===== config.mk =====
export PLATFORM = ihp-sg13g2
export DESIGN_NAME = jt900h_fetch_flat
export DESIGN_NICKNAME = d
export VERILOG_FILES = /design/src/rtl/jt900h_fetch_pkg.sv /design/src/rtl/jt900h_fetch_if.sv /design/src/rtl/jt900h_fetch_bytefifo.sv /design/src/rtl/jt900h_fetch.sv /design/src/flat_wrapper.sv
export SDC_FILE = /design/constraint.sdc
export NUM_CORES = 1
export LEC_CHECK = 0
export BUFFER_PORTS_ARGS = -buffer_cell sg13g2_buf_1
export CORE_ASPECT_RATIO = 2
export CORE_MARGIN = 22
export CORE_UTILIZATION = 50
export DETAILED_ROUTE_END_ITERATION = 12
export PLACE_DENSITY = 0.75
export SLEW_MARGIN = 30
export SYNTH_ARGS = -nofsm -noshare
export SYNTH_HDL_FRONTEND = slang
export SYNTH_SLANG_ARGS = --single-unit

===== constraint.sdc =====
create_clock -name clk -period 5.6 [get_ports clk]
set_input_delay 0.28 -clock clk [delete_from_list [all_inputs] [get_ports clk]]
set_output_delay 0.28 -clock clk [all_outputs]
set_load 0.05 [all_outputs]

===== src/rtl/jt900h_fetch_pkg.sv =====
// Shared types and constants for the jt900h instruction prefetch queue.
//   fetch_state_t  : bus read state machine encoding
//   OP_BYTES       : number of bytes presented to the control unit on op
//   next_word_addr : byte address of the first byte of the following bus word
package jt900h_fetch_pkg;

  typedef enum logic [1:0] {
    ST_IDLE    = 2'd0,
    ST_READ    = 2'd1,
    ST_DISCARD = 2'd2
  } fetch_state_t;

  localparam int OP_BYTES = 4;

  // Step to the next 16-bit word boundary; wraps modulo 2^24.
  function automatic logic [23:0] next_word_addr(input logic [23:0] addr);
    return {addr[23:1] + 23'd1, 1'b0};
  endfunction

endpackage


===== src/rtl/jt900h_fetch_if.sv =====
// Signal bundle between the prefetch queue, the CPU control unit and the
// program bus.
//   master : the fetch unit (drives op/op_ok/pc and the bus request)
//   slave  : its environment (control unit + program bus)
// Control unit: cen, fetched[1:0], jmp, jmp_addr[23:0] -> op[31:0], op_ok, pc[23:0]
// Program bus : bus_din[15:0], bus_ok, bus_busy -> bus_addr[22:0], bus_rd
interface jt900h_fetch_if;

  logic        cen;
  logic [1:0]  fetched;
  logic        jmp;
  logic [23:0] jmp_addr;
  logic [31:0] op;
  logic        op_ok;
  logic [23:0] pc;
  logic [22:0] bus_addr;
  logic        bus_rd;
  logic [15:0] bus_din;
  logic        bus_ok;
  logic        bus_busy;

  modport master (
    input  cen, fetched, jmp, jmp_addr, bus_din, bus_ok, bus_busy,
    output op, op_ok, pc, bus_addr, bus_rd
  );

  modport slave (
    output cen, fetched, jmp, jmp_addr, bus_din, bus_ok, bus_busy,
    input  op, op_ok, pc, bus_addr, bus_rd
  );

endinterface


===== src/rtl/jt900h_fetch_bytefifo.sv =====
// QDEPTH-byte circular store for the prefetch queue.
//   clk, rst  : clock, asynchronous active-high reset
//   flush     : empty the queue (wins over push/pop)
//   push_n    : bytes written this cycle (0-2), push_data[7:0] goes first
//   pop_n     : bytes released this cycle (0-3), caller never pops past count
//   peek      : next OP_BYTES bytes from the head, byte 0 in [7:0]
//   count     : valid bytes held (0..QDEPTH)
module jt900h_fetch_bytefifo
  import jt900h_fetch_pkg::*;
#(
  parameter int QDEPTH = 8
) (
  input  logic                      clk,
  input  logic                      rst,
  input  logic                      flush,
  input  logic [1:0]                push_n,
  input  logic [15:0]               push_data,
  input  logic [1:0]                pop_n,
  output logic [8*OP_BYTES-1:0]     peek,
  output logic [$clog2(QDEPTH):0]   count
);

  localparam int AW = $clog2(QDEPTH);
  localparam int CW = AW + 1;

  logic [7:0]    mem_q [QDEPTH];
  logic [7:0]    mem_d [QDEPTH];
  logic [AW-1:0] rd_ptr_q, rd_ptr_d;
  logic [AW-1:0] wr_ptr_q, wr_ptr_d;
  logic [CW-1:0] count_q, count_d;

  // Next-state of storage and pointers; pointers wrap naturally (power-of-two depth).
  always_comb begin
    mem_d    = mem_q;
    rd_ptr_d = rd_ptr_q;
    wr_ptr_d = wr_ptr_q;
    count_d  = count_q;
    if (flush) begin
      rd_ptr_d = {AW{1'b0}};
      wr_ptr_d = {AW{1'b0}};
      count_d  = {CW{1'b0}};
    end else begin
      if (push_n != 2'd0) begin
        mem_d[wr_ptr_q] = push_data[7:0];
      end else begin
        mem_d[wr_ptr_q] = mem_q[wr_ptr_q];
      end
      if (push_n == 2'd2) begin
        mem_d[wr_ptr_q + AW'(2'd1)] = push_data[15:8];
      end else begin
        mem_d[wr_ptr_q + AW'(2'd1)] = mem_q[wr_ptr_q + AW'(2'd1)];
      end
      wr_ptr_d = wr_ptr_q + AW'(push_n);
      rd_ptr_d = rd_ptr_q + AW'(pop_n);
      count_d  = count_q + CW'(push_n) - CW'(pop_n);
    end
  end

  // Storage and pointer registers.
  always_ff @(posedge clk or posedge rst) begin
    if (rst) begin
      for (int i = 0; i < QDEPTH; i++) mem_q[i] <= 8'd0;
      rd_ptr_q <= {AW{1'b0}};
      wr_ptr_q <= {AW{1'b0}};
      count_q  <= {CW{1'b0}};
    end else begin
      mem_q    <= mem_d;
      rd_ptr_q <= rd_ptr_d;
      wr_ptr_q <= wr_ptr_d;
      count_q  <= count_d;
    end
  end

  // Head window: byte k of the peek is the k-th oldest queued byte.
  always_comb begin
    peek = {(8*OP_BYTES){1'b0}};
    for (int k = 0; k < OP_BYTES; k++) begin
      peek[8*k +: 8] = mem_q[rd_ptr_q + AW'(k)];
    end
  end

  assign count = count_q;

endmodule


===== src/rtl/jt900h_fetch.sv =====
// Instruction prefetch queue for the jt900h CPU.
// Reads 16-bit program words into a byte queue and shows the next four bytes
// on op. The control unit reports consumed bytes on fetched, which advances pc.
// A jump flushes the queue and restarts fetching from jmp_addr.
//   clk, rst : clock, asynchronous active-high reset
//   io       : jt900h_fetch_if master (control unit + program bus signals)
// Parameters: QDEPTH queue bytes (power of two, >=6), PC_RST reset pc.
module jt900h_fetch
  import jt900h_fetch_pkg::*;
#(
  parameter int          QDEPTH = 8,
  parameter logic [23:0] PC_RST = 24'd0
) (
  input  logic           clk,
  input  logic           rst,
  jt900h_fetch_if.master io
);

  localparam int CW = $clog2(QDEPTH) + 1;

  fetch_state_t  state_q, state_d;
  logic [23:0]   pc_q, pc_d;
  logic [23:0]   faddr_q, faddr_d;     // next byte address to request
  logic          bus_rd_q, bus_rd_d;
  logic [22:0]   bus_addr_q, bus_addr_d;

  logic          flush_s;
  logic [1:0]    push_n_s;
  logic [15:0]   push_data_s;
  logic [1:0]    pop_n_s;
  logic [31:0]   peek_s;
  logic [CW-1:0] count_s;
  logic          op_ok_s;
  logic          free_ok_s;

  jt900h_fetch_bytefifo #(.QDEPTH(QDEPTH)) u_fifo (
    .clk       (clk),
    .rst       (rst),
    .flush     (flush_s),
    .push_n    (push_n_s),
    .push_data (push_data_s),
    .pop_n     (pop_n_s),
    .peek      (peek_s),
    .count     (count_s)
  );

  assign op_ok_s   = (count_s >= CW'(OP_BYTES));
  // Room for a full word is reserved when a read starts, so bytes consumed
  // in the same cycle are deliberately not credited here.
  assign free_ok_s = ((CW'(QDEPTH) - count_s) >= CW'(2'd2));

  // Consume, bus FSM next state and jump handling.
  always_comb begin
    state_d     = state_q;
    pc_d        = pc_q;
    faddr_d     = faddr_q;
    bus_rd_d    = bus_rd_q;
    bus_addr_d  = bus_addr_q;
    flush_s     = 1'b0;
    push_n_s    = 2'd0;
    push_data_s = io.bus_din;
    pop_n_s     = 2'd0;
    if (io.cen) begin
      // fetched only counts while op is valid; a jump overrides it
      if (op_ok_s && !io.jmp) begin
        pop_n_s = io.fetched;
        pc_d    = pc_q + 24'(io.fetched);
      end else begin
        pop_n_s = 2'd0;
      end

      case (state_q)
        ST_IDLE: begin
          if (!io.jmp && !io.bus_busy && free_ok_s) begin
            state_d    = ST_READ;
            bus_rd_d   = 1'b1;
            bus_addr_d = faddr_q[23:1];
          end else begin
            state_d    = ST_IDLE;
          end
        end
        ST_READ: begin
          if (io.bus_ok) begin
            state_d  = ST_IDLE;
            bus_rd_d = 1'b0;
            if (!io.jmp) begin
              faddr_d = next_word_addr(faddr_q);
              // odd start address: only the high byte belongs to the stream
              if (faddr_q[0]) begin
                push_n_s    = 2'd1;
                push_data_s = {8'h00, io.bus_din[15:8]};
              end else begin
                push_n_s    = 2'd2;
                push_data_s = io.bus_din;
              end
            end else begin
              push_n_s = 2'd0;
            end
          end else if (io.jmp) begin
            // request must still complete on the bus; its data is stale
            state_d = ST_DISCARD;
          end else begin
            state_d = ST_READ;
          end
        end
        ST_DISCARD: begin
          if (io.bus_ok) begin
            state_d  = ST_IDLE;
            bus_rd_d = 1'b0;
          end else begin
            state_d  = ST_DISCARD;
          end
        end
        default: begin
          state_d  = ST_IDLE;
          bus_rd_d = 1'b0;
        end
      endcase

      if (io.jmp) begin
        pc_d    = io.jmp_addr;
        faddr_d = io.jmp_addr;
        flush_s = 1'b1;
      end else begin
        flush_s = 1'b0;
      end
    end else begin
      state_d = state_q;
    end
  end

  // Control and bus request registers.
  always_ff @(posedge clk or posedge rst) begin
    if (rst) begin
      state_q    <= ST_IDLE;
      pc_q       <= PC_RST;
      faddr_q    <= PC_RST;
      bus_rd_q   <= 1'b0;
      bus_addr_q <= PC_RST[23:1];
    end else begin
      state_q    <= state_d;
      pc_q       <= pc_d;
      faddr_q    <= faddr_d;
      bus_rd_q   <= bus_rd_d;
      bus_addr_q <= bus_addr_d;
    end
  end

  // op is forced to zero while fewer than four bytes are queued.
  assign io.op       = op_ok_s ? peek_s : 32'd0;
  assign io.op_ok    = op_ok_s;
  assign io.pc       = pc_q;
  assign io.bus_rd   = bus_rd_q;
  assign io.bus_addr = bus_addr_q;

endmodule

===== src/flat_wrapper.sv =====
// flat-port wrapper written by rule: the top's interface ports become plain ports
module jt900h_fetch_flat import jt900h_fetch_pkg::*;
#(
  parameter int          QDEPTH = 8,
  parameter logic [23:0] PC_RST = 24'd0
)
  (clk, rst, io_cen, io_fetched, io_jmp, io_jmp_addr, io_bus_din, io_bus_ok, io_bus_busy, io_op, io_op_ok, io_pc, io_bus_addr, io_bus_rd);
  jt900h_fetch_if io_i ();
  input  logic clk;
  input  logic rst;
  input wire logic [$bits(io_i.cen)-1:0] io_cen;
  input wire logic [$bits(io_i.fetched)-1:0] io_fetched;
  input wire logic [$bits(io_i.jmp)-1:0] io_jmp;
  input wire logic [$bits(io_i.jmp_addr)-1:0] io_jmp_addr;
  input wire logic [$bits(io_i.bus_din)-1:0] io_bus_din;
  input wire logic [$bits(io_i.bus_ok)-1:0] io_bus_ok;
  input wire logic [$bits(io_i.bus_busy)-1:0] io_bus_busy;
  output wire logic [$bits(io_i.op)-1:0] io_op;
  output wire logic [$bits(io_i.op_ok)-1:0] io_op_ok;
  output wire logic [$bits(io_i.pc)-1:0] io_pc;
  output wire logic [$bits(io_i.bus_addr)-1:0] io_bus_addr;
  output wire logic [$bits(io_i.bus_rd)-1:0] io_bus_rd;
  assign io_i.cen = io_cen;
  assign io_i.fetched = io_fetched;
  assign io_i.jmp = io_jmp;
  assign io_i.jmp_addr = io_jmp_addr;
  assign io_i.bus_din = io_bus_din;
  assign io_i.bus_ok = io_bus_ok;
  assign io_i.bus_busy = io_bus_busy;
  assign io_op = io_i.op;
  assign io_op_ok = io_i.op_ok;
  assign io_pc = io_i.pc;
  assign io_bus_addr = io_i.bus_addr;
  assign io_bus_rd = io_i.bus_rd;
  jt900h_fetch #(.QDEPTH(QDEPTH), .PC_RST(PC_RST)) u_core (.clk(clk), .rst(rst), .io(io_i));
endmodule

==> key figures, run 1 <==
GRT
  – Initial antenna violation count: 0
  – Total gr overflow: 0
  – GRT Resource Usage Total: 10.7%
  – First-pass GRT wire length: about 64000 µm
  – Vias in the first global route: 8563
  – Largest net degree at the start of global routing: 17

Placed design
  – DP Cell Count: between 1000 and 1500
  – Port buffer count: 128
  – Placement Setup Slack: 3.41 ns
  – RD Place Congestion: 0.528
  – Placed wire-length estimate: 33400 µm
  – Dpl cell area: 17900 µm²

Synthesis
  – Seq/Total Area, Yosys: 42.2%
  – Top cells by count, synth: 148 x dfrbpq_1, 118 x o21ai_1, 107 x nand2_1
  – Gate Count Post-Synth: 1061
  – Mapped cell area: 17200 µm²
  – Netlist cell types: 36
  – Area share of the largest cell type after synthesis: 42.2%
  – Top-count cell post-synth: dfrbpq_1
  – Synth warnings: 1
  – Synthesis-stage register bit count: 148
  – Syn Area/Cell: 16.2 µm²
  – Synth top area cells: dfrbpq_1 42%, mux4_1 8.9%, o21ai_1 6.2%, mux2_1 5.9%, a22oi_1 5.3%
  – Synthesized Nets: 1109
  – Post-synth top area cell: dfrbpq_1
  – Main synth FF type: dfrbpq_1

Power
  – P_int: 3.28 mW
  – Leakage: a little over 1000 nW
  – Flop pwr share: between 40% and 50%
  – Part of the power in combinational logic: approximately 34%
  – Cell Pwr Density: 248 nW/µm²
  – Sw Share: 32.1%
  – Switching power: 1.55 mW
  – Clock group share of total power: between 20 and 30%
  – Total power: 4.83 mW
  – Max rail drop VDD: 2370 µV

Detailed routing
  – DRT Pass-1 Iters: 5
  – Avg WL per Cell: 34.6 µm
  – DRT antenna net count: 0
  – Drt via density: 7.40
  – Total number of vias: 9247
  – Routed WL: 43200 µm
  – Drt initial violations: 963
  – Remaining DRCs: 0

Floorplanning
  – Die height: 306 µm
  – CORE AREA: 34100 µm²
  – Initial Util: 50.5%
  – Die width: 175 µm
  – Rows: 69
  – # IOs: roughly 130
  – Tapcells: 0
  – Die Footprint: 53600 µm²

CTS
  – Clock Tree Root: buf_8
  – Clk buf depth: 3
  – Clock Latency Late Sink: 0.37 ns
  – Number of CTS-inserted buffers: 49
  – Post-CTS Resized: 0
  – CTS hold repair buffers: 0
  – Clk sink count: around 150
  – CTS tree: done
  – Setup repair bufs after CTS: 0
  – CTS clk-pin slew, worst paths: around 0.030 ns
  – Htree depth: 5

Min path
  – Worst hold start: io_jmp
  – Min-Delay Endpoint: u_core.u_fifo.count[1]
  – Worst min path class: in -> reg
  – Hold Crit Depth: 2

Setup path
  – Worst reg2reg startpoint: u_core.state_q[0]
  – CP Data Required Time: around 5.3 ns
  – Max FO, Critical Path: 7
  – Crit path kind: reg -> out
  – Crit path DAT: ~2.3 ns
  – Worst path slowest cell: buf_1
  – Worst-path cell chain: buf_1 > buf_1 > buf_1 > buf_1 > mux4_1 > nand2b_1 > a21oi_1 > buf_1
  – Reg2Reg Capture Point: u_core.u_fifo.mem_q[31]
  – Setup crit start kind: flop
  – Most used cell, CP: buf_1
  – Crit path capture type: primary output
  – Reg2Reg Setup Slack: 3.49 ns
  – FF-to-FF path depth: 7
  – Slowest stage delay, CP: 0.27 ns

STA
  – Final WS setup: just over 3 ns
  – Post-route clock period utilization: between 40% and 50%
  – Setup TNS: 0 ns
  – Setup Viol. Count Final: 0
  – Worst Skew: a little over 0.01 ns
  – RSZ-0062 raised after global routing: no
  – Endpoints failing hold: 0
  – Fmax: 0.393 GHz
  – Max-fanout violation count: 1
  – Clock period minus final worst setup slack: 2.54 ns
  – Slew headroom: 65.5%
  – Max-slew violation count: 0
  – Final hold slack: 0.0978 ns
  – Worst slew pin tran: 0.864 ns

Job
  – Max cap viols: 0

Finish
  – Diode count: 0
  – Multi-input logic area: 8570 µm²
  – Final Non-Filler Cells: 1249
  – Final core utilization: 57.2%
  – Share of layout cells above drive strength 1: 4.80%
  – Final net count: 1287
  – Fin area: 19500 µm²
  – Fillcell total: 1823
  – Seq. cell area: roughly 7300 µm²
  – Area Growth Syn to Fin: 13.3%

Outcome
  – Status: complete, but fails checks
  – Failing checks: max-fanout violations
[layer usage]
layer	routed length, µm	up-vias	global-route usage (%)	share of wire, %
Metal1	-	4301	-	-
Metal2	23000	4398	30.7	53
Metal5	86	-	0.0263	0.20
Metal4	3860	15	0.771	8.9
Metal3	16200	533	13.6	38
[layout by cell type (no fill, tap or decap), types with 22 or more instances in the layout]
master    Yosys  layout
and2_1       29      29
mux2_1       56      56
buf_1        70     235
nand2b_1     40      40
nor2_1       50      50
mux4_1       40      40
inv_1        69      81
a22oi_1      84      84
o21ai_1     118     118
nand3_1      22      22
dfrbpq_1    148     148
buf_8         7      33
a21oi_1      65      65
nand2_1     107     107
[critical path: cells and delay by family, from the launching register on]
| kind | cells | cell delay (ns) |
|---|---|---|
| buffers and inverters | 5 | 1.21 |
| and+or+nand+nor | 1 | 0.06 |
| AOI/OAI and AO/OA | 1 | 0.13 |
| DFF | 1 | 0.26 |
| muxes | 1 | 0.23 |
[power by group through the flow]
stage	Combinational (mW)	Clock, mW	Sequential, mW
2_1_floorplan	1.11	0	2.09
3_3_place_gp	1.60	0	1.96
3_5_place_dp	1.61	0	1.96
4_1_cts	1.63	1.25	1.95
5_1_grt	1.72	1.30	1.98
6_report	1.62	1.25	1.96
[worst max path at each step]
stage                                    startpoint                       to  slack (ns)
after global routing      u_core.u_fifo.rd_ptr_q[0]                 io_op[2]        2.91
final                     u_core.u_fifo.rd_ptr_q[0]                io_op[18]        3.06
after global placement                    io_bus_ok  u_core.u_fifo.mem_q[31]        3.42
after detailed placement                  io_bus_ok  u_core.u_fifo.mem_q[31]        3.41
after CTS                 u_core.u_fifo.rd_ptr_q[0]                 io_op[2]        3.04
after floorplan                                 rst        u_core.faddr_q[0]        2.59
[layout make-up]
type	count	area share, %
Multi-Input combinational cell	736	44.0
Sequential cell	148	37.2
Timing Repair Buffer	235	8.76
Clock buffer	49	7.73
Inverter	69	1.93
Clock inverter	12	0.335
[sequential cells by signal, indices dropped and copies added, names as in the netlist]
name,flops
u_core.u_fifo.wr_ptr_q,3
u_core.io.bus_addr,23
u_core.faddr_q,24
u_core.u_fifo.mem_q,64
u_core.state_q,2
u_core.io.pc,24
u_core.u_fifo.count,4
u_core.io.bus_rd,1
u_core.u_fifo.rd_ptr_q,3
[logic make-up after synthesis]
family	after synthesis	share of synthesized area (%)
multiplexers	96	14.8
AND/OR/NAND/NOR	337	17.3
XOR/XNOR	11	0.929
AO/OA/AOI/OAI	292	16.9
flip-flops	148	42.2
buffers and inverters	177	7.96
Note: power is estimated with default switching activity, not from simulation.
==> run 2: changes to the inputs <==
--- a/config.mk
+++ b/config.mk
@@ -5,12 +5,13 @@
 export SDC_FILE = /design/constraint.sdc
 export NUM_CORES = 1
 export LEC_CHECK = 0
+export ABC_AREA = 1
 export BUFFER_PORTS_ARGS = -buffer_cell sg13g2_buf_1
 export CORE_ASPECT_RATIO = 2
 export CORE_MARGIN = 22
 export CORE_UTILIZATION = 50
 export DETAILED_ROUTE_END_ITERATION = 12
-export PLACE_DENSITY = 0.75
+export PLACE_DENSITY = 0.78
 export SLEW_MARGIN = 30
 export SYNTH_ARGS = -nofsm -noshare
 export SYNTH_HDL_FRONTEND = slang
==> constraint.sdc (replaced) <==
create_clock -name clk -period 2.1 [get_ports clk]
set_input_delay 0.105 -clock clk [delete_from_list [all_inputs] [get_ports clk]]
set_output_delay 0.105 -clock clk [all_outputs]
set_load 0.05 [all_outputs]
==> run 2 against run 1 <==
Total power grew to 2.8 times the previous value. Critical endpoint is now u_core.io.pc[23]. First-iteration DRC count is 2.3% lower. The flow still finishes with violations (max-fanout violations). Die area down 2.4%. Sequential power grew to 2.7 times the previous value. Global-route usage is 0.34 points higher. Combinational power grew to 2.9 times the previous value. Clock power grew to 2.6 times the previous value. Synthesized area down 3.0%. Via count grew 11%. Cell area up 2.5%.
==> key figures, run 2 <==
Floorplanning
  – Rows: 68 (was 69)
  – Die height: 302 µm (was 306 µm)
  – Initial Util: 50.4% (was 50.5%)
  – Die width: 173 µm (was 175 µm)
  – Die Footprint: 52300 µm² (was 53600 µm²)
  – # IOs: 129 (unchanged)
  – CORE AREA: 33100 µm² (was 34100 µm²)
  – Tapcells: 0 (unchanged)

CTS
  – Number of CTS-inserted buffers: 49 (unchanged)
  – Htree depth: 5 (unchanged)
  – Clk buf depth: 3 (unchanged)
  – Clock Tree Root: buf_8 (unchanged)
  – CTS tree: done (unchanged)
  – CTS clk-pin slew, worst paths: 0.03 ns (about the same)
  – Clock Latency Late Sink: 0.37 ns (about the same)
  – Clk sink count: 148 (unchanged)

STA
  – RSZ-0062 raised after global routing: yes (was no)
  – Endpoints failing hold: 0 (unchanged)
  – Worst slew pin tran: 0.495 ns (was 0.864 ns)
  – Worst Skew: 0.00830 ns (was 0.0103 ns)
  – Max-slew violation count: 0 (unchanged)
  – Fmax: 0.495 GHz
  – Setup Viol. Count Final: 0 (unchanged)
  – Slew headroom: 80.3% (was 65.5%)
  – Max-fanout violation count: 1 (unchanged)
  – Post-route clock period utilization: between 90% and 100%
  – Setup TNS: 0 ns (unchanged)
  – Clock period minus final worst setup slack: 2.02 ns

Synthesis
  – Top cells by count, synth: 338 x nand2_1, 148 x dfrbpq_1, 143 x inv_1 (was 148 x dfrbpq_1, 118 x o21ai_1, 107 x nand2_1)
  – Synthesized Nets: 1340 (was 1109)
  – Main synth FF type: dfrbpq_1 (unchanged)
  – Gate Count Post-Synth: 1292 (was 1061)
  – Mapped cell area: 16700 µm² (was 17200 µm²)
  – Syn Area/Cell: 12.9 µm² (was 16.2 µm²)
  – Netlist cell types: 28 (was 36)
  – Synth warnings: 1 (unchanged)
  – Synth top area cells: dfrbpq_1 43%, nand2_1 15%, a22oi_1 7.7%, o21ai_1 6.2%, a21oi_1 5.3% (was dfrbpq_1 42%, mux4_1 8.9%, o21ai_1 6.2%, mux2_1 5.9%, a22oi_1 5.3%)
  – Post-synth top area cell: dfrbpq_1 (unchanged)
  – Area share of the largest cell type after synthesis: 43.5% (was 42.2%)
  – Top-count cell post-synth: nand2_1 (was dfrbpq_1)
  – Seq/Total Area, Yosys: 43.5% (was 42.2%)
  – Synthesis-stage register bit count: 148 (unchanged)

Detailed routing
  – Routed WL: 43600 µm (was 43200 µm)
  – DRT antenna net count: 0 (unchanged)
  – DRT Pass-1 Iters: 5 (unchanged)
  – Drt initial violations: 941 (was 963)
  – Remaining DRCs: 0 (unchanged)
  – Avg WL per Cell: 27.9 µm (was 34.6 µm)
  – Total number of vias: 10292 (was 9247)
  – Drt via density: 6.59 (was 7.40)

Finish
  – Commonest non-fill, non-tap cell in the layout: nand2_1 (was buf_1)
  – Area Growth Syn to Fin: 19.6% (was 13.3%)
  – Fillcell total: 1770 (was 1823)
  – Diode count: 0 (unchanged)
  – Final Non-Filler Cells: 1561 (was 1249)
  – Largest reg by FF count: u_core.u_fifo.mem_q (unchanged)
  – Final net count: 1599 (was 1287)
  – Max FFs per register: 64 (unchanged)
  – Share of layout cells above drive strength 1: 5.32% (was 4.80%)
  – Commonest cells after routing, fill and taps aside: 336 x nand2_1, 278 x buf_1, 152 x inv_1 (was 235 x buf_1, 148 x dfrbpq_1, 118 x o21ai_1)

Job
  – Max cap viols: 0 (unchanged)

Setup path
  – Crit path DAT: 2.27 ns (was 2.26 ns)
  – Max FO, Critical Path: 5 (was 7)
  – Crit path kind: reg -> reg (was reg -> out)
  – Setup crit start kind: flop (unchanged)
  – Crit path capture type: flop (was primary output)
  – CP Data Required Time: 2.35 ns (was 5.32 ns)

GRT
  – First-pass GRT wire length: 64600 µm (was 64300 µm)
  – GRT Resource Usage Total: 11.1% (was 10.7%)
  – Metal4 usage: 2.21% (was 0.771%)
  – Metal2 Resource Use GR: 33.2% (was 30.7%)
  – Initial antenna violation count: 0 (unchanged)
  – Vias in the first global route: 9081 (was 8563)
  – Total gr overflow: 0 (unchanged)
  – GRT Max-Usage Layer: Metal2 (unchanged)
  – Metal3 usage: 12.2% (was 13.6%)
  – Largest net degree at the start of global routing: 17 (unchanged)

Power
  – Leakage: 933 nW (was 1030 nW)
  – Max rail drop VDD: 14400 µV (was 2370 µV)
  – Cell Pwr Density: 667 nW/µm² (was 248 nW/µm²)

Placed design
  – Placed wire-length estimate: 35300 µm (was 33400 µm)
  – DP Cell Count: 1468 (was 1188)
  – RD Place Congestion: 0.576 (was 0.528)
  – Port buffer count: 128 (unchanged)

Min path
  – Worst min path class: in -> reg (unchanged)

Outcome
  – Failing checks: max-fanout violations (unchanged)
  – Status: complete, but fails checks (unchanged)
run 2: cell count changes in the layout (fill, tap and decap cells not counted), moves of 18 or more:
cell / change
a21o_1: -18
buf_1: +43
nand2b_1: -38
inv_1: +71
nand2_1: +229
mux4_1: -40
a22oi_1: +34
a21oi_1: +32
mux2_1: -48
nand3_1: +56
run 2: repair_timing:
action                                  4_1_cts  5_1_grt
hold buffers                                 15        0
setup buffers                                 0       17
gates resized for setup                       0       14
endpoints found under the setup margin        0       14
endpoints found under the hold margin        26        0
run 2: per-layer routing:
metal	routed length, µm	vias to the layer above
Metal5	1	-
Metal4	6150	2
Metal3	14500	648
Metal2	22900	4683
Metal1	-	4959
run 2: report_power, final:
group | internal [mW] | total [mW] | switching, mW
clock network | 2.27 | 3.28 | 1.01
logic | 1.24 | 4.68 | 3.45
registers | 4.94 | 5.35 | 0.417
run 2: final timing paths:
path | depth (start not counted) | slack [ns] | end | start
max reg2reg | 15 | 0.08 | u_core.io.pc[23] | u_core.io.pc[1]
max in group asynchronous | 5 | 1.35 | u_core.u_fifo.mem_q[48] | rst
max | 15 | 0.08 | u_core.io.pc[23] | u_core.io.pc[1]
min reg2reg | 2 | 0.29 | u_core.io.bus_addr[3] | u_core.io.bus_addr[3]
min | 3 | 0.02 | u_core.io.pc[21] | io_jmp_addr[21]
min in group asynchronous | 3 | 0.17 | u_core.u_fifo.mem_q[55] | rst
run 2: area by class of cell:
| class | instances | area, µm² | share of cell area (%) |
|---|---|---|---|
| clock buffer | 49 | 1500 | 7.54 |
| clock inverter | 12 | 65.3 | 0.327 |
| inverter | 144 | 795 | 3.98 |
| multi-input combinational | 906 | 7970 | 39.9 |
| sequential | 148 | 7250 | 36.3 |
| timing repair buffer | 302 | 2370 | 11.9 |
run 2: cells by family (layout without fill, tap and decap cells):
group / after synthesis / after routing / share of synthesized area (%)
buffers and inverters: 238 / 507 / 8.97
DFF: 148 / 148 / 43.5
muxes: 8 / 8 / 0.870
and+or+nand+nor: 550 / 550 / 25.9
AOI/OAI and AO/OA: 334 / 334 / 19.6
xor gates and xnor gates: 14 / 14 / 1.22
run 2: stage by stage:
step	setup slack [ns]	total power [mW]	hold WS [ns]	utilization, %	area, µm²
final	0.0780	13.3	0.0161	60.3	20000
after global routing	-0.0770	13.9	0.00255	60.3	20000
after CTS	0.0196	13.3	0.000554	59.8	19800
after detailed placement	0.0202	9.98	0.280	54.3	18000
after global placement	0.127	9.89	0.278	54.3	18000
after floorplan	0.134	8.65	0.223	-	16700
run 2: critical path: stages, from the launching register on:
cell and delay (ns):
dfrbpq_1 0.22, nor2_1 0.07, o21ai_1 0.17, nand4_1 0.15
buf_2 0.11, nor3_2 0.11, nand4_1 0.18, nor3_2 0.14
nand4_1 0.10, buf_2 0.13, nor2_2 0.14, nand3_1 0.16
nand2_1 0.07, nand2_1 0.07, nand2_2 0.04, a21oi_2 0.05
==> run 3: changes to the inputs <==
--- a/config.mk
+++ b/config.mk
@@ -5,14 +5,14 @@
 export SDC_FILE = /design/constraint.sdc
 export NUM_CORES = 1
 export LEC_CHECK = 0
-export ABC_AREA = 1
 export BUFFER_PORTS_ARGS = -buffer_cell sg13g2_buf_1
 export CORE_ASPECT_RATIO = 2
 export CORE_MARGIN = 22
 export CORE_UTILIZATION = 50
 export DETAILED_ROUTE_END_ITERATION = 12
-export PLACE_DENSITY = 0.78
+export PLACE_DENSITY = 0.75
 export SLEW_MARGIN = 30
 export SYNTH_ARGS = -nofsm -noshare
 export SYNTH_HDL_FRONTEND = slang
+export SYNTH_HIERARCHICAL = 1
 export SYNTH_SLANG_ARGS = --single-unit
==> constraint.sdc (replaced) <==
create_clock -name clk -period 2.3 [get_ports clk]
set_input_delay 0.115 -clock clk [delete_from_list [all_inputs] [get_ports clk]]
set_output_delay 0.115 -clock clk [all_outputs]
set_load 0.05 [all_outputs]
==> run 3 against run 2 <==
The run still ends with max-fanout violations unresolved. Cell count decreased by 9.7%. Synthesized area rose by 12%. Via count fell by 4.0%. Highest routed layer unchanged. Sequential power down 4%. Worst setup slack better by 0.083 ns. Count of clock-buffer cells in the layout stayed put. Combinational power decreased by 3%. Critical endpoint is now io_op[14].
==> key figures, run 3 <==
Synthesis
  – Seq/Total Area, Yosys: 38.8% (was 43.5%)
  – Largest family of logic cells by synthesized area: simple AND/OR/NAND/NOR gates (unchanged)
  – Main synth FF type: dfrbpq_1 (unchanged)
  – Synth top area cells: dfrbpq_1 39%, mux2_1 11%, o21ai_1 6.3%, a21oi_1 4.8%, mux4_1 4.7% (was dfrbpq_1 43%, nand2_1 15%, a22oi_1 7.7%, o21ai_1 6.2%, a21oi_1 5.3%)
  – Mux share of post-synthesis cell area: 16.1% (was 0.870%)
  – Post-synthesis simple-gate area fraction: 21.4% (was 25.9%)
  – Area share of the largest cell type after synthesis: 38.8% (was 43.5%)
  – Gate Count Post-Synth: 1178 (was 1292)
  – Top-count cell post-synth: dfrbpq_1 (was nand2_1)
  – Synthesis-stage register bit count: 148 (unchanged)
  – Synth warnings: 5 (was 1)
  – Syn Area/Cell: 15.9 µm² (was 12.9 µm²)
  – Compound-cell area share of the yosys netlist: 14.3% (was 19.6%)
  – Top cells by count, synth: 148 x dfrbpq_1, 130 x o21ai_1, 118 x mux2_1 (was 338 x nand2_1, 148 x dfrbpq_1, 143 x inv_1)
  – Post-synth top area cell: dfrbpq_1 (unchanged)
  – Synthesized Nets: 1226 (was 1340)
  – Mapped cell area: 18700 µm² (was 16700 µm²)
  – Xor and xnor area share after synthesis: 1.63% (was 1.22%)
  – Netlist cell types: 37 (was 28)

Finish
  – Commonest cells after routing, fill and taps aside: 263 x buf_1, 148 x dfrbpq_1, 130 x o21ai_1 (was 336 x nand2_1, 278 x buf_1, 152 x inv_1)
  – Fin area: 21200 µm² (was 20000 µm²)
  – Commonest non-fill, non-tap cell in the layout: buf_1 (was nand2_1)
  – Max FFs per register: 64 (unchanged)
  – Largest reg by FF count: u_core/u_fifo/mem_q (was u_core.u_fifo.mem_q)
  – Share of layout cells above drive strength 1: 5.54% (was 5.32%)
  – Diode count: 0 (unchanged)
  – Area Growth Syn to Fin: 13.5% (was 19.6%)
  – Final net count: 1447 (was 1599)

Setup path
  – FF-to-FF path depth: 10 (was 15)
  – Reg2Reg Setup Slack: 0.23 ns (was 0.08 ns)
  – Slowest stage delay, CP: 0.27 ns (was 0.22 ns)
  – Crit path capture type: primary output (was flop)
  – Setup crit start kind: flop (unchanged)
  – Worst Setup SP: u_core/u_fifo/rd_ptr_q[0] (was u_core.io.pc[1])
  – Crit path DAT: 2.02 ns (was 2.27 ns)
  – Worst-path cell chain: buf_1 > buf_1 > buf_1 > mux2_1 > mux2_1 > nand2_1 > o21ai_1 > and2_1 > buf_1 (was nor2_1 > o21ai_1 > nand4_1 > buf_2 > nor3_2 > nand4_1 > nor3_2 > nand4_1 > buf_2 > nor2_2 > nand3_1 > nand2_1 > nand2_1 > nand2_2 > a21oi_2)
  – Most used cell, CP: buf_1 (was nand4_1)
  – Reg2Reg Capture Point: u_core/u_fifo/mem_q[41] (was u_core.io.pc[23])
  – End of the critical path: io_op[14] (was u_core.io.pc[23])
  – Worst reg2reg startpoint: u_core/state_q[0] (was u_core.io.pc[1])
  – Max FO, Critical Path: 8 (was 5)
  – Crit path kind: reg -> out (was reg -> reg)
  – CP Data Required Time: 2.18 ns (was 2.35 ns)
  – Worst path slowest cell: buf_1 (was dfrbpq_1)

Detailed routing
  – DRT antenna net count: 0 (unchanged)
  – Routed WL: 45200 µm (was 43600 µm)
  – Drt via density: 7.01 (was 6.59)
  – Drt initial violations: 877 (was 941)
  – Remaining DRCs: 0 (unchanged)
  – Total number of vias: 9876 (was 10292)
  – Avg WL per Cell: 32.1 µm (was 27.9 µm)
  – DRT Pass-1 Iters: 5 (unchanged)

CTS
  – Clk sink count: 148 (unchanged)
  – Clk buf depth: 3 (unchanged)
  – Setup repair bufs after CTS: 0 (unchanged)
  – Number of CTS-inserted buffers: 49 (unchanged)
  – CTS tree: done (unchanged)
  – Htree depth: 5 (unchanged)
  – Clock Tree Root: buf_8 (unchanged)
  – CTS clk-pin slew, worst paths: 0.03 ns (about the same)
  – Clock Latency Late Sink: 0.38 ns (was 0.37 ns)

GRT
  – Largest net degree at the start of global routing: 17 (unchanged)
  – First-pass GRT wire length: 67600 µm (was 64600 µm)
  – GRT Resource Usage Total: 10.5% (was 11.1%)
  – Initial antenna violation count: 0 (unchanged)
  – Total gr overflow: 0 (unchanged)
  – Vias in the first global route: 9072 (was 9081)

Power
  – Cell Pwr Density: 598 nW/µm² (was 667 nW/µm²)
  – Max rail drop VDD: 5440 µV (was 14400 µV)
  – Leakage: 1130 nW (was 933 nW)

Placed design
  – Placement Setup Slack: 0.305 ns (was 0.0202 ns)
  – Port buffer count: 128 (unchanged)
  – RD Place Congestion: 0.531 (was 0.576)
  – Placed wire-length estimate: 35900 µm (was 35300 µm)
  – Dpl cell area: 19400 µm² (was 18000 µm²)

Floorplanning
  – Tapcells: 0 (unchanged)
  – Initial Util: 50.4% (about the same)
  – # IOs: 129 (unchanged)
  – Rows: 72 (was 68)
  – Die Footprint: 57400 µm² (was 52300 µm²)
  – Die height: 318 µm (was 302 µm)
  – CORE AREA: 37100 µm² (was 33100 µm²)
  – Die width: 181 µm (was 173 µm)

STA
  – RSZ-0062 raised after global routing: no (was yes)
  – Post-route clock period utilization: 93.0%
  – Worst Skew: 0.0180 ns (was 0.00830 ns)
  – Final hold slack: 0.0344 ns (was 0.0161 ns)
  – Worst slew pin tran: 0.549 ns (was 0.495 ns)
  – Setup TNS: 0 ns (unchanged)
  – Max-slew violation count: 0 (unchanged)
  – Final WS setup: 0.161 ns (was 0.0780 ns)
  – Slew headroom: 78.1% (was 80.3%)
  – Endpoints failing hold: 0 (unchanged)
  – Max-fanout violation count: 1 (unchanged)
  – Clock period minus final worst setup slack: 2.14 ns
  – Setup Viol. Count Final: 0 (unchanged)
  – Fmax: 0.468 GHz

Outcome
  – Status: complete, but fails checks (unchanged)
  – Failing checks: max-fanout violations (unchanged)

Job
  – Max cap viols: 0 (unchanged)

Min path
  – Worst min path class: in -> reg (unchanged)
-- run 3: repair_timing --
action	in CTS	in global routing
hold endpoints to repair	19	4
hold buffers	13	4
gates resized for setup	0	0
-- run 3: cell type report --
type / instances / area (µm²)
Fill cell: 1959 / 15900
Multi-Input combinational cell: 881 / 9990
Sequential cell: 148 / 7250
Timing Repair Buffer: 285 / 2230
Clock buffer: 49 / 1500
Inverter: 34 / 187
Clock inverter: 12 / 65.3
-- run 3: layer usage --
metal	vias to the layer above	wire, µm	track usage, %
Metal5	-	16	0
Metal4	6	5370	2.27
Metal3	563	14900	11.4
Metal2	4573	24900	30.8
Metal1	4734	-	-
-- run 3: power breakdown --
part / internal [mW] / switching, mW / total (mW)
combinational: 1.80 / 2.75 / 4.55
clock: 2.08 / 0.924 / 3.00
sequential: 4.58 / 0.564 / 5.15
-- run 3: worst min-delay path by stage --
stage                            start                      end  slack, ns  cells past startpoint
6_report                io_jmp_addr[7]        u_core/faddr_q[7]       0.03                      4
5_1_grt                 io_jmp_addr[7]        u_core/faddr_q[7]      0.009                      4
4_1_cts                io_jmp_addr[21]         u_core/io.pc[21]      0.002                      4
3_5_place_dp   u_core/u_fifo/mem_q[37]  u_core/u_fifo/mem_q[37]       0.30                      2
3_3_place_gp    u_core/u_fifo/mem_q[5]   u_core/u_fifo/mem_q[5]       0.29                      2
2_1_floorplan          io_jmp_addr[14]       u_core/faddr_q[14]       0.23                      2
-- run 3: cells by family (layout without fill, tap and decap cells) --
| family | Yosys count | in the layout |
|---|---|---|
| muxes | 141 | 141 |
| AOI/OAI and AO/OA | 277 | 277 |
| DFF | 148 | 148 |
| and+or+nand+nor | 442 | 442 |
| xor gates and xnor gates | 21 | 21 |
| buffers and inverters | 149 | 380 |
-- run 3: worst max-delay path: cells and delay by family (launching register included) --
| family | cells | cell delay [ns] |
|---|---|---|
| AOI/OAI and AO/OA | 1 | 0.06 |
| buffers and inverters | 4 | 0.89 |
| DFF | 1 | 0.20 |
| muxes | 2 | 0.37 |
| and+or+nand+nor | 2 | 0.12 |
-- run 3: metrics by stage --
stage                     cells  power [mW]  util (%)
after floorplan            1178        8.59         -
after global placement     1331        9.61      52.2
after detailed placement   1331        9.68      52.2
after CTS                  1405        12.7      57.1
after global routing       1409        13.3      57.2
final                      1409        12.7      57.2
